==> src/rtl/lsu_pkg.sv <==
// Shared definitions for the MEM-stage load/store unit: memory op encodings,
// FSM states, register-file bus widths and small decode helpers.
package lsu_pkg;

    localparam int          REG_DATA_W    = 32;
    localparam int          REG_ADDR_W    = 5;
    localparam logic        RST_ENABLE    = 1'b1;
    localparam logic        WRT_DISABLE   = 1'b0;
    localparam logic [31:0] ZERO_REG_DATA = 32'h0000_0000;
    localparam logic [4:0]  ZERO_REG_ADDR = 5'd0;

    typedef enum logic [2:0] {
        OP_LB  = 3'b000,
        OP_LH  = 3'b001,
        OP_LW  = 3'b010,
        OP_SW  = 3'b011,
        OP_LBU = 3'b100,
        OP_LHU = 3'b101,
        OP_SB  = 3'b110,
        OP_SH  = 3'b111
    } mem_op_e;

    typedef enum logic [1:0] {
        ST_IDLE   = 2'b00,
        ST_ACCESS = 2'b01,
        ST_DONE   = 2'b10
    } lsu_state_e;

    typedef enum logic [1:0] {
        SZ_BYTE = 2'b00,
        SZ_HALF = 2'b01,
        SZ_WORD = 2'b10
    } access_size_e;

    // Access width implied by an op; the encoding bits do not map to it directly
    function automatic access_size_e op_size(input mem_op_e op);
        access_size_e sz;
        case (op)
            OP_LB, OP_LBU, OP_SB: sz = SZ_BYTE;
            OP_LH, OP_LHU, OP_SH: sz = SZ_HALF;
            default:              sz = SZ_WORD;
        endcase
        return sz;
    endfunction

    function automatic logic op_is_store(input mem_op_e op);
        return (op == OP_SB) || (op == OP_SH) || (op == OP_SW);
    endfunction

    // Halfwords need an even address, words need a word-aligned address
    function automatic logic op_misaligned(input mem_op_e op, input logic [1:0] off);
        logic bad;
        case (op_size(op))
            SZ_HALF: bad = off[0];
            SZ_WORD: bad = (off != 2'b00);
            default: bad = 1'b0;
        endcase
        return bad;
    endfunction

endpackage

==> src/rtl/lsu_align.sv <==
// Combinational lane logic: byte-select and replicated write data for the
// request side, lane selection and sign/zero extension for returned loads.
module lsu_align
    import lsu_pkg::*;
(
    input  logic [2:0]  req_op_i,
    input  logic [1:0]  req_off_i,
    input  logic [31:0] store_data_i,
    output logic [3:0]  sel_o,
    output logic [31:0] wdata_o,
    input  logic [2:0]  ld_op_i,
    input  logic [1:0]  ld_off_i,
    input  logic [31:0] rdata_i,
    output logic [31:0] ld_data_o
);

    mem_op_e     reqOp;
    mem_op_e     ldOp;
    logic [7:0]  ldByte;
    logic [15:0] ldHalf;

    assign reqOp = mem_op_e'(req_op_i);
    assign ldOp  = mem_op_e'(ld_op_i);

    // Lane mask shifted to the byte offset and store data replicated across lanes
    always_comb begin
        sel_o   = 4'b1111;
        wdata_o = store_data_i;
        case (op_size(reqOp))
            SZ_BYTE: begin
                sel_o   = 4'b0001 << req_off_i;
                wdata_o = {4{store_data_i[7:0]}};
            end
            SZ_HALF: begin
                sel_o   = 4'b0011 << req_off_i;
                wdata_o = {2{store_data_i[15:0]}};
            end
            default: begin
                sel_o   = 4'b1111;
                wdata_o = store_data_i;
            end
        endcase
    end

    // Pick the addressed lane out of the read word and extend it to 32 bits
    always_comb begin
        ldByte    = 8'h00;
        ldHalf    = 16'h0000;
        ld_data_o = rdata_i;
        case (ld_off_i)
            2'b00:   ldByte = rdata_i[7:0];
            2'b01:   ldByte = rdata_i[15:8];
            2'b10:   ldByte = rdata_i[23:16];
            default: ldByte = rdata_i[31:24];
        endcase
        ldHalf = ld_off_i[1] ? rdata_i[31:16] : rdata_i[15:0];
        case (ldOp)
            OP_LB:   ld_data_o = {{24{ldByte[7]}}, ldByte};
            OP_LBU:  ld_data_o = {24'h000000, ldByte};
            OP_LH:   ld_data_o = {{16{ldHalf[15]}}, ldHalf};
            OP_LHU:  ld_data_o = {16'h0000, ldHalf};
            default: ld_data_o = rdata_i;
        endcase
    end

endmodule

==> src/rtl/lsu.sv <==
// MEM-stage load/store unit: one outstanding req/ack bus transaction per
// memory instruction, pipeline stall while pending, zero-latency pass-through
// for everything else.
module lsu
    import lsu_pkg::*;
#(
    parameter int TIMEOUT_CYCLES = 255
) (
    input  logic                  clk_i_LSU,
    input  logic                  rst_i_LSU,
    input  logic                  Mem_Req_i_LSU,
    input  logic [2:0]            Mem_Op_i_LSU,
    input  logic [31:0]           Mem_Addr_i_LSU,
    input  logic [REG_DATA_W-1:0] Store_Data_i_LSU,
    input  logic [REG_DATA_W-1:0] Wt_Data_i_LSU,
    input  logic [REG_ADDR_W-1:0] Wt_Addr_i_LSU,
    input  logic                  Wt_Enable_i_LSU,
    output logic                  Bus_Req_o_LSU,
    output logic                  Bus_We_o_LSU,
    output logic [3:0]            Bus_Sel_o_LSU,
    output logic [31:0]           Bus_Addr_o_LSU,
    output logic [31:0]           Bus_Wdata_o_LSU,
    input  logic                  Bus_Ack_i_LSU,
    input  logic [31:0]           Bus_Rdata_i_LSU,
    input  logic                  Bus_Err_i_LSU,
    output logic [REG_DATA_W-1:0] Wt_Data_o_LSU,
    output logic [REG_ADDR_W-1:0] Wt_Addr_o_LSU,
    output logic                  Wt_Enable_o_LSU,
    output logic                  Stall_Req_o_LSU,
    output logic                  Exc_Misalign_o_LSU,
    output logic                  Exc_BusErr_o_LSU
);

    localparam int CNT_W = $clog2(TIMEOUT_CYCLES + 1);
    localparam logic [CNT_W-1:0] CNT_LAST = CNT_W'(TIMEOUT_CYCLES - 1);

    lsu_state_e            state_q, state_d;
    logic [CNT_W-1:0]      cnt_q, cnt_d;
    logic [2:0]            op_q, op_d;
    logic [1:0]            off_q, off_d;
    logic [REG_ADDR_W-1:0] rd_q, rd_d;
    logic                  wen_q, wen_d;
    logic                  we_q, we_d;
    logic [3:0]            sel_q, sel_d;
    logic [29:0]           addr_q, addr_d;
    logic [31:0]           wdata_q, wdata_d;
    logic [31:0]           ldata_q, ldata_d;
    logic                  err_q, err_d;

    logic [3:0]            reqSel;
    logic [31:0]           reqWdata;
    logic [31:0]           alignedLoad;
    mem_op_e               reqOp;

    assign reqOp = mem_op_e'(Mem_Op_i_LSU);

    lsu_align u_align (
        .req_op_i     (Mem_Op_i_LSU),
        .req_off_i    (Mem_Addr_i_LSU[1:0]),
        .store_data_i (Store_Data_i_LSU),
        .sel_o        (reqSel),
        .wdata_o      (reqWdata),
        .ld_op_i      (op_q),
        .ld_off_i     (off_q),
        .rdata_i      (Bus_Rdata_i_LSU),
        .ld_data_o    (alignedLoad)
    );

    // State and captured-request registers; reset clears everything so a late ack is harmless
    always_ff @(posedge clk_i_LSU) begin
        if (rst_i_LSU == RST_ENABLE) begin
            state_q <= ST_IDLE;
            cnt_q   <= '0;
            op_q    <= '0;
            off_q   <= '0;
            rd_q    <= '0;
            wen_q   <= 1'b0;
            we_q    <= 1'b0;
            sel_q   <= '0;
            addr_q  <= '0;
            wdata_q <= '0;
            ldata_q <= '0;
            err_q   <= 1'b0;
        end else begin
            state_q <= state_d;
            cnt_q   <= cnt_d;
            op_q    <= op_d;
            off_q   <= off_d;
            rd_q    <= rd_d;
            wen_q   <= wen_d;
            we_q    <= we_d;
            sel_q   <= sel_d;
            addr_q  <= addr_d;
            wdata_q <= wdata_d;
            ldata_q <= ldata_d;
            err_q   <= err_d;
        end
    end

    // Next-state and outputs; while reset is held every output stays at its idle value
    always_comb begin
        state_d = state_q;
        cnt_d   = cnt_q;
        op_d    = op_q;
        off_d   = off_q;
        rd_d    = rd_q;
        wen_d   = wen_q;
        we_d    = we_q;
        sel_d   = sel_q;
        addr_d  = addr_q;
        wdata_d = wdata_q;
        ldata_d = ldata_q;
        err_d   = err_q;

        Bus_Req_o_LSU      = 1'b0;
        Bus_We_o_LSU       = 1'b0;
        Bus_Sel_o_LSU      = 4'b0000;
        Bus_Addr_o_LSU     = 32'h0000_0000;
        Bus_Wdata_o_LSU    = 32'h0000_0000;
        Wt_Data_o_LSU      = ZERO_REG_DATA;
        Wt_Addr_o_LSU      = ZERO_REG_ADDR;
        Wt_Enable_o_LSU    = WRT_DISABLE;
        Stall_Req_o_LSU    = 1'b0;
        Exc_Misalign_o_LSU = 1'b0;
        Exc_BusErr_o_LSU   = 1'b0;

        if (rst_i_LSU != RST_ENABLE) begin
            case (state_q)
                ST_IDLE: begin
                    Wt_Data_o_LSU   = Wt_Data_i_LSU;
                    Wt_Addr_o_LSU   = Wt_Addr_i_LSU;
                    Wt_Enable_o_LSU = Wt_Enable_i_LSU;
                    if (Mem_Req_i_LSU) begin
                        Wt_Enable_o_LSU = WRT_DISABLE;
                        if (op_misaligned(reqOp, Mem_Addr_i_LSU[1:0])) begin
                            Exc_Misalign_o_LSU = 1'b1;
                        end else begin
                            Stall_Req_o_LSU = 1'b1;
                            op_d    = Mem_Op_i_LSU;
                            off_d   = Mem_Addr_i_LSU[1:0];
                            rd_d    = Wt_Addr_i_LSU;
                            wen_d   = Wt_Enable_i_LSU;
                            we_d    = op_is_store(reqOp);
                            sel_d   = reqSel;
                            addr_d  = Mem_Addr_i_LSU[31:2];
                            wdata_d = reqWdata;
                            ldata_d = '0;
                            err_d   = 1'b0;
                            cnt_d   = '0;
                            state_d = ST_ACCESS;
                        end
                    end
                end
                ST_ACCESS: begin
                    Bus_Req_o_LSU   = 1'b1;
                    Bus_We_o_LSU    = we_q;
                    Bus_Sel_o_LSU   = sel_q;
                    Bus_Addr_o_LSU  = {addr_q, 2'b00};
                    Bus_Wdata_o_LSU = wdata_q;
                    Stall_Req_o_LSU = 1'b1;
                    Wt_Addr_o_LSU   = rd_q;
                    cnt_d           = cnt_q + CNT_W'(1);
                    if (Bus_Ack_i_LSU) begin
                        err_d = Bus_Err_i_LSU;
                        if (!Bus_Err_i_LSU && !we_q) begin
                            ldata_d = alignedLoad;
                        end
                        state_d = ST_DONE;
                    end else if (cnt_q == CNT_LAST) begin
                        err_d   = 1'b1;
                        state_d = ST_DONE;
                    end
                end
                ST_DONE: begin
                    Wt_Data_o_LSU    = ldata_q;
                    Wt_Addr_o_LSU    = rd_q;
                    Wt_Enable_o_LSU  = wen_q && !we_q && !err_q;
                    Exc_BusErr_o_LSU = err_q;
                    state_d          = ST_IDLE;
                end
                default: begin
                    state_d = ST_IDLE;
                end
            endcase
        end
    end

endmodule
==> config.mk <==
export PLATFORM = ihp-sg13g2
export DESIGN_NAME = lsu
export DESIGN_NICKNAME = d
export VERILOG_FILES = /design/src/rtl/lsu_pkg.sv /design/src/rtl/lsu_align.sv /design/src/rtl/lsu.sv
export SDC_FILE = /design/constraint.sdc
export NUM_CORES = 1
export LEC_CHECK = 0
export BUFFER_PORTS_ARGS = -buffer_cell sg13g2_buf_2
export CELL_PAD_IN_SITES_DETAIL_PLACEMENT = 0
export CELL_PAD_IN_SITES_GLOBAL_PLACEMENT = 1
export CORE_MARGIN = 25
export CORE_UTILIZATION = 41
export CTS_BUF_LIST = sg13g2_buf_2 sg13g2_buf_4 sg13g2_buf_8
export CTS_CLUSTER_SIZE = 6
export DETAILED_ROUTE_END_ITERATION = 10
export GPL_TIMING_DRIVEN = 0
export PLACE_DENSITY_LB_ADDON = 0.1
export SLEW_MARGIN = 25
export SYNTH_ARGS = -nofsm -noshare
export SYNTH_HDL_FRONTEND = slang
export SYNTH_SLANG_ARGS = --single-unit
export TNS_END_PERCENT = 100
==> constraint.sdc <==
create_clock -name clk_i_LSU -period 1.8 [get_ports clk_i_LSU]
set_clock_uncertainty 0.15 [all_clocks]
set_input_delay 0.36 -clock clk_i_LSU [delete_from_list [all_inputs] [get_ports clk_i_LSU]]
set_output_delay 0.36 -clock clk_i_LSU [all_outputs]
set_load 0.03 [all_outputs]
# After elaboration in Yosys (flattened, before gate mapping)
# Index checks and enable logic that the tools add are counted.
# Widths: inputs -> output; s select.
[totals]
register_bits = 121
inputBits = 142
[op_classes]
shift = 2
bitwise_logic = 1
addsub = 1
n_reduce_logical = 23
n_eq_ne = 22
n_mux = 58
[ops]
columns = ["op", "count"]
rows = [
  ["$mux 32", 9],
  ["$pmux 32 s2", 3],
  ["$pmux 32 s4", 1],
  ["$pmux 8 s3", 1],
  ["$mux 1", 22],
  ["$eq 3x3->1 const B", 6],
  ["$mux 16", 1],
  ["$mux 8", 2],
  ["$pmux 8 s2", 1],
  ["$mux 2", 7],
  ["$pmux 5 s2", 1],
  ["$reduce_and 3->1", 3],
  ["$add 8x1->8 const B", 1],
  ["$eq 2x1->1 const B", 4],
  ["$eq 8x8->1 const B", 1],
  ["$mux 4", 2],
  ["$ne 2x2->1 const B", 4],
  ["$pmux 1 s2", 4],
  ["$pmux 2 s2", 2],
  ["$pmux 4 s2", 1],
  ["$eq 2x2->1 const B", 3],
  ["$eq 3x1->1 const B", 2],
  ["$logic_not 2->1", 3],
  ["$logic_not 3->1", 2],
  ["14 further kinds", 21],
]

# Logic depth before layout (Yosys ltp)
# Gate-level depths: netlist of run 1.
[logic_depth]
word_depth = 15
depth_mapped = 10
mapped_depth_nobuf = 5

# Hierarchy
# From an unflattened synthesis of run 1, not the netlist that was laid out.
[unflattened]
hier_cells = 963
area_unflattened_um2 = 14026.7
[by_module_without_submodules]
columns = ["mod", "instances", "area_each_um2", "cells_each", "seq_area_each_um2"]
rows = [
  ["lsu", 1, 11708.6, 743, 5927.6],
  ["lsu_align", 1, 2318.1, 220, 0.0],
]

# Worst setup path before layout of run 1
# OpenSTA, ideal clock, no wires.
[synth_path]
path_kind = "input to output"
startpoint = "input port Mem_Op_i_LSU[1]"
endpoint = "output port Exc_Misalign_o_LSU"
path_stages = 5
t_required_ps = 1290
arrival_ps = 1199
path_slack_ps = 91
path_cell_list = "nor2b_1 buf_2 buf_1 a22oi_1 nor3_1"
[synth_via]
elab_chain_len = 15
word_cells_on_any_way = 22
classes_between = "eq/ne (7); mux (12); reduce/logical (3)"
[synth_lines]
columns = ["element", "line_no", "source"]
rows = [
  ["start, declared", "lsu.sv:12", "input logic [2:0] Mem_Op_i_LSU,"],
  ["$eq 3x3->1 (tied with other cells)", "lsu_pkg.sv:38", "case (op)"],
  ["$reduce_or 3->1", "lsu_pkg.sv:38", ""],
  ["$pmux 2 s2 *", "lsu_pkg.sv:38", ""],
  ["$mux 2 *", "lsu.sv:133", "if (Mem_Req_i_LSU) begin"],
  ["$mux 2 *", "lsu.sv:128", "case (state_q)"],
  ["$mux 2 *", "lsu.sv:127", "if (rst_i_LSU != RST_ENABLE) begin"],
  ["$eq 2x2->1 or $eq 2x1->1 (tied branches)", "lsu_pkg.sv:53", "case (op_size(op))"],
  ["$pmux 1 s2 *", "lsu_pkg.sv:53", ""],
  ["$mux 1 *", "lsu.sv:133", ""],
  ["$mux 1 *", "lsu.sv:128", ""],
  ["$mux 1 *", "lsu.sv:127", ""],
  ["$mux 1 *", "lsu.sv:135", "if (op_misaligned(reqOp, Mem_Addr_i_LSU[1:0])) begin"],
  ["$mux 1 *", "lsu.sv:133", ""],
  ["$mux 1 *", "lsu.sv:128", ""],
  ["$mux 1 *", "lsu.sv:127", ""],
  ["end, declared", "lsu.sv:30", "output logic Exc_Misalign_o_LSU,"],
]
# Every way passes the cells marked *; elsewhere a longest branch is shown, timed or not. The select of a mux whose other input is x is not followed.

# Worst setup path after layout of run 1
[layout_path]
startpoint = "register state_q[1]"
endpoint = "output port Exc_Misalign_o_LSU"
[layout_via]
elab_chain_len = 3
[layout_lines]
columns = ["element", "line_no", "source"]
rows = [
  ["start, declared", "lsu.sv:37", "lsu_state_e state_q, state_d;"],
  ["start signal, assigned", "lsu.sv:85", "state_q <= state_d;"],
  ["$logic_not 2->1", "lsu.sv:128", ""],
  ["$mux 1", "lsu.sv:128", ""],
  ["$mux 1", "lsu.sv:127", ""],
]
# Every way passes these cells.

==> metrics, run 1 <==
hold slack ~0.078 ns; Max Slew Vio Count 0; grt ovf 0; worst-case reg-to-reg path depth 14; largest net degree at the start of global routing 17; drc violations 0; DRT Wirelength approximately 42 mm; Synth Register Bits 121; Final ANT Viol Nets 0; Worst-Margin Slew roughly 0.30 ns; DIE WIDTH approximately 230 um; I/O Pins around 250; switch share roughly 20%; RSZ-0062 raised after global routing yes; via count of the first global-routing pass 8085; total power 8.10 mW; clock power share ~37%; final setup fails 70; simple-gate area share of the yosys netlist 28.9%; DR vias between 7000 and 8000; Worst Setup Path Type flop to output port; setup total negative slack -2.44 ns; fraction of layout cells with a size suffix above 1 a little over a third; vias per cell 5.39; Routability Congestion between 0.5 and 0.6; area of the core approximately 32000 um2; dpl hpwl about 34 mm; Worst EP required 1.29 ns; fin nets between 1500 and 2000; first-pass GRT wire length between 60 and 70 mm; crit end category output port; Gate Count Post-Synth 930; CTS tree done; n_diodes 0; Max IR drop VDD between 10 and 15 mV; Metal4 WL post-DR around 1.1 mm; total track usage 10.2%; WL Metal3 between 15 and 20 mm; Tapcell Cnt 0; Seq/Total Area, Yosys 43.7%; Clock Path Buffers 3; worst-skew pair later-pin latency 0.30 ns; Yosys warning count 1; die area ~54000 um2; most frequent cells in the layout buf_2, buf_8, nand2_1; Max-Cap Viols 0; sequential power share between 40% and 50%; main combinational cell family by area after synthesis simple AND/OR/NAND/NOR gates; Comb power frac approximately 16%; WHS Path Cells 3; reg2reg start state_q[1]; post-synthesis xor/xnor area fraction 0%; final core utilization approximately 67%; net switching power figure around 1.6 mW; Metal2 WL between 20 and 25 mm; flop2flop setup slack -0.02 ns; Rel. slew slack between 80% and 90%; CP arrival around 1.4 ns; pins over their fanout limit 1; Num CTS Buffers between 40 and 50; P_int approximately 6.4 mW; Row Count between 40 and 50; Worst-path clk slew 0.02 ns; buffers added on ports around 250; status finished with violations; first-pass detailed-route iteration total 5; antenna violations before repair 0; Hold EP addr_q[25]; Fmax achieved 528 MHz; most common cell after layout, fill and taps aside buf_2; fin crit share 105%; setup slack at placement -0.603 ns; die height ~230 um; startpoint types flop; hold buffer count at cts 0; CP Max Fanout 3; WL/cell 29.0 um; minimum clock period around 1.9 ns; Compound-Gate Fraction of Synth Area between 10% and 20%; Starting Density a little over two fifths; H-tree depth 5; Syn Std Cell Area roughly 14000 um2; root buffer cell buf_8; Hold Fails Final Rpt 0; post-synthesis mux area share under 10%; Worst Hold Class primary input to flop; syn avg cell area around 15 um2; CTS sink cnt 121; hold path start Mem_Addr_i_LSU[27]; static leakage between 800 and 900 nW; violated checks fanout limit, setup timing; DR iter-0 viols a little over 500; Yosys cell types 32; area growth from synthesis to layout 58.3%; r2r endpoint ldata_q[8]; pwr dens ~380 nW/um2; post-route worst setup slack -0.0955 ns
[cells by family after synthesis]
| family | Yosys count |
|---|---|
| buffers and inverters | 95 |
| DFF | 121 |
| and+or+nand+nor | 468 |
| muxes | 23 |
| other | 2 |
| AOI/OAI and AO/OA | 221 |
[per-layer routing]
metal   track usage (%)  part of all wire (%)
Metal2             24.8                    52
Metal3             16.6                    45
Metal4            0.168                   2.6
Metal5                0                 0.017
[area by class of cell]
| class | count | area [um2] |
|---|---|---|
| multi-input combinational | 712 | 6760 |
| clock buffer | 49 | 1160 |
| timing repair buffer | 355 | 5290 |
| fill | 1618 | 10700 |
| tie | 123 | 893 |
| buffer | 82 | 1340 |
| inverter | 8 | 45.4 |
| sequential | 121 | 5930 |
| clock inverter | 7 | 38.1 |
[worst max-delay path, cell delays in order (launching register included)]
cell,delay (ns)
dfrbpq_2,0.21
buf_16,0.08
buf_2,0.09
buf_8,0.08
nand2b_2,0.11
buf_1,0.07
buf_1,0.06
buf_1,0.06
buf_1,0.07
nor3_2,0.11
buf_8,0.11
[worst max-delay path by stage]
| stage | to | start | slack (ns) |
|---|---|---|---|
| after floorplan | Exc_Misalign_o_LSU | Mem_Op_i_LSU[1] | 0.09 |
| after CTS | Bus_Addr_o_LSU[23] | state_q[1] | -0.18 |
| after global placement | Exc_Misalign_o_LSU | Mem_Op_i_LSU[1] | -0.17 |
| final | Exc_Misalign_o_LSU | state_q[1] | -0.1 |
| after global routing | Exc_Misalign_o_LSU | state_q[1] | -0.16 |
| after detailed placement | Bus_Addr_o_LSU[23] | state_q[0] | -0.60 |
[registers in the layout, summed over array words and instances, names as in the netlist]
signal	flops
rd_q	5
we_q	1
err_q	1
off_q	2
op_q	3
sel_q	4
wen_q	1
addr_q	30
ldata_q	32
state_q	2
wdata_q	32
cnt_q	8
[cells in the mapped netlist]
library cell | n | area share, %
dfrbpq_1 | 121 | 44
a21oi_1 | 128 | 8.6
nand4_1 | 1 | 0.080
and2_2 | 1 | 0.080
buf_2 | 17 | 1.1
tiehi | 1 | 0.054
and3_1 | 1 | 0.094
nand3_1 | 18 | 1.2
a22oi_1 | 3 | 0.24
or3_1 | 6 | 0.56
nor2b_1 | 22 | 1.5
buf_8 | 11 | 1.9
nand3b_1 | 4 | 0.37
nor3_1 | 30 | 2.0
buf_16 | 3 | 1.0
nor2_2 | 2 | 0.16
nor2_1 | 53 | 2.8
or2_1 | 8 | 0.54
mux2_1 | 23 | 3.1
nand2b_1 | 44 | 2.9
inv_2 | 1 | 0.054
tielo | 1 | 0.054
buf_1 | 47 | 2.5
a21o_1 | 11 | 1.0
nand2_2 | 22 | 1.8
a21oi_2 | 20 | 2.1
a221oi_1 | 10 | 1.1
buf_4 | 9 | 0.96
o21ai_1 | 49 | 3.3
inv_1 | 7 | 0.28
and2_1 | 79 | 5.3
nand2_1 | 177 | 9.5
[metrics by stage]
step / instances / instance area [um2]
2_1_floorplan: 1051 / 14400
3_3_place_gp: 1298 / 16700
3_5_place_dp: 1365 / 17200
4_1_cts: 1442 / 20400
5_1_grt: 1457 / 21500
6_report: 1457 / 21500
[power groups by stage]
stage / Clock [mW] / Combinational [mW] / Sequential, mW
2_1_floorplan: 0 / 0.600 / 3.87
3_3_place_gp: 0 / 0.921 / 3.88
3_5_place_dp: 0 / 0.976 / 3.88
4_1_cts: 3.00 / 1.12 / 3.86
5_1_grt: 3.16 / 1.36 / 3.87
6_report: 2.98 / 1.26 / 3.86
[repair_timing]
action / CTS / global route
pin swaps: 30 / 13
hold endpoints to repair: 0 / 0
gates resized for setup: 267 / 134
endpoints found under the setup margin: 199 / 194
setup buffers: 23 / 18
Note: power is estimated with default switching activity, not from simulation.
==> inputs of run 2 (changes only) <==
CORE_UTILIZATION = 42   (was 41)
SYNTH_HIERARCHICAL = 1   (was not set)
==> metrics, run 2 <==
I/O Pins 253; Finished Layout Cells around 1500; area leader, netlist dfrbpq_1; Seq/Total Area, Yosys around 42%; kind of cell adding the most delay to the critical path buffers and inverters; Starting Density between 40% and 50%; most frequent cells in the layout buf_2, nand2_1, buf_8; top cells by area, synth dfrbpq_1, nand2_1, a21oi_1, and2_1, a22oi_1; slowest CP cell dfrbpq_2; fin area 21500 um2; Max Slew Vio Count 0; Worst EP required approximately 1.3 ns; Routability Congestion about 0.58; Crit path depth 9; final core utilization 66.4%; status finished with violations; minimum clock period 1.80 ns; Largest regs ldata_q: 32 flops, wdata_q: 32 flops, addr_q: 30 flops; Hold Fails Final Rpt 0; CTS tree done; Row Count 47; root buffer cell buf_8; crit end category output port; Placement Cell Area roughly 18000 um2; Post-synth top cells nand2_1, dfrbpq_1, a21oi_1; top-count cell post-synth nand2_1; DR iter-0 viols 465; H-tree depth 5; worst-case reg-to-reg path depth 11; Num CTS Buffers approximately 50; Synth Register Bits roughly 120; Final ANT Viol Nets 0; largest net degree at the start of global routing 17; dominant synthesized flop cell dfrbpq_1; die area 54200 um2; fin crit share 99.9%; area growth from synthesis to layout 52.9%; fraction of layout cells with a size suffix above 1 around a third; worst-skew pair later-pin latency approximately 0.30 ns; Clock Path Buffers 3; fillers between 1500 and 2000; n_diodes 0; via count of the first global-routing pass around 8600; static leakage slightly below 900 nW; WHS Path Cells 3; Worst-path clk slew ~0.02 ns; WL/cell 29.2 um; DP Cell Count 1406; most frequent CP cell buf_8; total power a little over 8 mW; Crit path buffers/inverters 7; pwr dens about 380 nW/um2; flop2flop setup slack between 0.1 and 0.15 ns; Gate Count Post-Synth 963; violated checks fanout limit; grt ovf 0; total track usage roughly a tenth; DIE WIDTH 233 um; area share of the largest cell type after synthesis 42.3%; fin nets around 1600; Worst path max stage delay around 0.20 ns; pins over their fanout limit 1; Worst Hold Class primary input to flop; antenna violations before repair 0; Yosys cell types 37; CP Max Fanout 8; DR vias 7941; first-pass GRT wire length 64.4 mm; final setup fails 0; area of the multi-input gates roughly 6800 um2; Yosys warning count 4; Tapcell Cnt 0; Fmax achieved around 560 MHz; syn avg cell area approximately 15 um2; hold path start Mem_Addr_i_LSU[8]; hold buffer count at cts 0; buffers added on ports 249; area of the core 32300 um2; reg2reg start off_q[0]; dpl hpwl roughly 35 mm; RSZ-0062 raised after global routing yes; vias per cell roughly 5.3; Worst Setup Path Type flop to output port; drc violations 0; Syn Std Cell Area 14000 um2; Max IR drop VDD 7.71 mV; startpoint types flop; DRT Wirelength roughly 44 mm; CTS sink cnt between 100 and 150; first-pass detailed-route iteration total 4; Max-Cap Viols 0; Hold EP addr_q[6]; die height 233 um; worst path cell trace buf_8 > buf_16 > nor3_2 > buf_2 > buf_8 > buf_8 > a22oi_1 > inv_1 > buf_8; storage element area a little under 6000 um2; Rel. slew slack around 83%; Worst-Margin Slew 0.427 ns; most common cell after layout, fill and taps aside buf_2; r2r endpoint ldata_q[24]; CP arrival approximately 1.3 ns
## run 2: cell count changes in the layout (fill, tap and decap cells not counted), sizes merged, moves of 7 or more
cell / change
a22oi: +56
inv: +37
nand3: +32
nand2b: -28
nor3: -21
o21ai: -20
a21oi: -12
nor2: -12
a221oi: -9
nand2: +9
a21o: -7
## run 2: kinds of logic (layout without fill, tap and decap cells)
| group | count (synthesis) | in the layout | share of synthesized area (%) |
|---|---|---|---|
| and+or+nand+nor | 444 | 444 | 26.8 |
| AOI/OAI and AO/OA | 229 | 229 | 16.9 |
| buffers and inverters | 137 | 544 | 9.75 |
| DFF | 121 | 121 | 42.3 |
| muxes | 30 | 30 | 4.23 |
| other | 2 | 123 | 0.103 |
## run 2: worst register-to-register path, stage delays in order, from the launching register on
cell and delay, ns:
dfrbpq_2 0.22, buf_16 0.09, buf_4 0.12, mux2_1 0.19, a22oi_1 0.11, or2_1 0.11
buf_8 0.09, buf_8 0.07, buf_1 0.16, o21ai_1 0.13, nand2_1 0.05, a21oi_1 0.06
## run 2: where the power goes
group          internal (mW)  switching, mW  total (mW)
logic                  0.640          0.688        1.33
registers               3.81         0.0465        3.86
clock network           2.00          0.965        2.96
total                   6.45           1.70        8.15
## run 2: worst max-delay path by stage
stage	startpoint	end	slack (ns)
5_1_grt	state_q[0]	Bus_Wdata_o_LSU[8]	-0.08
4_1_cts	state_q[1]	Bus_Wdata_o_LSU[10]	-0.13
2_1_floorplan	rst_i_LSU	Bus_Wdata_o_LSU[14]	0.22
3_5_place_dp	state_q[1]	Bus_Wdata_o_LSU[12]	-0.73
3_3_place_gp	rst_i_LSU	Bus_Wdata_o_LSU[7]	-0.14
6_report	state_q[0]	Wt_Data_o_LSU[4]	0.001
## run 2: through the flow
stage / TNS [ns] / worst slack [ns] / hold WS (ns)
6_report: 0 / 0.00112 / 0.0842
3_5_place_dp: -64.35 / -0.729 / 0.136
2_1_floorplan: 0 / 0.222 / 0.125
4_1_cts: -7.75 / -0.129 / 0.0568
3_3_place_gp: -3.36 / -0.143 / 0.136
5_1_grt: -2.98 / -0.0759 / 0.0485
## run 2: repair_timing
item | in CTS | in global routing
pin swaps | 36 | 30
resized for setup | 290 | 47
endpoints found under the setup margin | 192 | 172
setup buffers | 21 | 14
## run 2: metal layers
metal	global-route usage (%)	wire length, um
Metal2	23.3	21000
Metal3	19.1	21400
Metal4	0.344	1120
Metal5	0	6
## run 2: area by class of cell
| class | instances | area share, % |
|---|---|---|
| sequential | 121 | 27.7 |
| inverter | 45 | 1.23 |
| clock inverter | 7 | 0.178 |
| timing repair buffer | 355 | 23.7 |
| buffer | 88 | 6.12 |
| multi-input combinational | 703 | 31.6 |
| clock buffer | 49 | 5.39 |
| tie | 123 | 4.16 |
==> inputs of run 3 (changes only) <==
PLACE_DENSITY = 0.9   (was not set)
PLACE_DENSITY_LB_ADDON = not set   (was 0.1)
==> metrics, run 3 (synthesis results as in run 2) <==
status finished with violations; violated checks fanout limit, setup timing; Max Slew Vio Count 0; Final ANT Viol Nets 0; most frequent cells in the layout buf_8, buf_2, nand2_1; static leakage just under 900 nW; WHS Path Cells 3; dpl hpwl 34.4 mm; total track usage 10.3%; I/O Pins between 200 and 300; minimum clock period approximately 1.9 ns; grt ovf 0; die area ~54000 um2; post-route worst setup slack -0.0689 ns; WL/cell between 20 and 30 um; hold buffer count at cts 0; hold slack between 0.08 and 0.09 ns; H-tree depth 5; crit end category output port; startpoint types flop; DP Cell Count 1406; RSZ-0062 raised after global routing yes; setup slack at placement -0.806 ns; first-pass GRT wire length 63.0 mm; fraction of layout cells with a size suffix above 1 between 30% and 40%; Tapcell Cnt 0; most common cell after layout, fill and taps aside buf_8; Worst-path clk slew 0.02 ns; worst-case reg-to-reg path depth 13; Clock Path Buffers 3; pwr dens between 300 and 400 nW/um2; Row Count 47; worst-skew pair later-pin latency about 0.30 ns; area growth from synthesis to layout 53.9%; root buffer cell buf_8; Num CTS Buffers ~50; Rel. slew slack 88.4%; Hold EP addr_q[11]; Worst-Margin Slew between 0.2 and 0.3 ns; DIE WIDTH approximately 230 um; final core utilization between 60 and 70%; Max-Cap Viols 0; DRT Wirelength 43.8 mm; n_diodes 0; CP Max Fanout 8; Metal2 WL ~22 mm; fillers between 1500 and 2000; Worst EP required 1.29 ns; first-pass detailed-route iteration total 5; hold path start Mem_Addr_i_LSU[13]; area of the core 32300 um2; Hold Fails Final Rpt 0; Fmax achieved 535 MHz; Routability Congestion 0.592; vias per cell ~5.6; CP arrival about 1.4 ns; via count of the first global-routing pass 8481; pins over their fanout limit 1; die height approximately 230 um; Starting Density 43.4%; DR iter-0 viols between 500 and 600; WL Metal3 19.4 mm; antenna violations before repair 0; Max IR drop VDD just over 5 mV; buffers added on ports 249; Metal4 WL post-DR between 1.5 and 2 mm; Largest regs ldata_q: 32 flops, wdata_q: 32 flops, addr_q: 30 flops; area of the multi-input gates between 6000 and 7000 um2; fin crit share 104%; largest net degree at the start of global routing 17; CTS sink cnt around 120; Finished Layout Cells ~1500; storage element area between 5000 and 6000 um2; r2r endpoint ldata_q[2]; final setup fails ~80; Worst Setup Path Type flop to output port; CTS tree done; fin nets 1633; Worst Hold Class primary input to flop; total power around 8 mW; reg2reg start state_q[0]; drc violations 0; flop2flop setup slack 0.07 ns; DR vias roughly 8400
-- run 3: cell type report --
type | instances | share of cell area [%]
Buffer | 90 | 6.20
Clock buffer | 49 | 5.35
Clock inverter | 7 | 0.176
Inverter | 45 | 1.24
Multi-Input combinational cell | 703 | 31.3
Sequential cell | 121 | 27.5
Tie cell | 123 | 4.13
Timing Repair Buffer | 358 | 24.1
-- run 3: critical path, stage by stage (launching register included) --
cell      delay [ns]
dfrbpq_1        0.18
buf_8           0.09
buf_16          0.07
buf_16          0.07
nor3_2          0.15
buf_8           0.13
buf_8           0.07
buf_16          0.07
a22oi_1         0.07
inv_1           0.07
buf_8           0.09
-- run 3: how the worst max path moves through the flow --
stage / from / end / slack (ns)
after floorplan: rst_i_LSU / Bus_Wdata_o_LSU[14] / 0.22
after global placement: rst_i_LSU / Bus_Wdata_o_LSU[7] / -0.09
after detailed placement: state_q[1] / Bus_Wdata_o_LSU[11] / -0.81
after CTS: state_q[1] / Bus_Wdata_o_LSU[11] / -0.12
after global routing: state_q[0] / Wt_Data_o_LSU[12] / -0.16
final: state_q[0] / Wt_Data_o_LSU[12] / -0.07
-- run 3: where the power goes --
part / switching, mW / internal (mW) / total (mW)
combinational: 0.688 / 0.654 / 1.34
sequential: 0.0475 / 3.81 / 3.86
clock: 0.956 / 2.00 / 2.95
-- run 3: metrics by stage --
step	setup TNS (ns)	instance area, um2
2_1_floorplan	0	14900
3_3_place_gp	-1.35	17200
3_5_place_dp	-58.67	17700
4_1_cts	-7.61	20900
5_1_grt	-10.13	21600
6_report	-2.74	21600
-- run 3: routing by layer --
layer	vias up	global-route usage (%)	part of all wire, %
Metal5	-	0	0.17
Metal2	3888	25.2	51
Metal4	6	0.312	4.5
Metal3	256	16.7	44
Metal1	4249	-	-
-- run 3: repair_timing --
item,CTS,global route
setup buffers,27,10
pin swaps,12,35
resized for setup,255,87
gates cloned,0,0
setup endpoints to repair,163,119
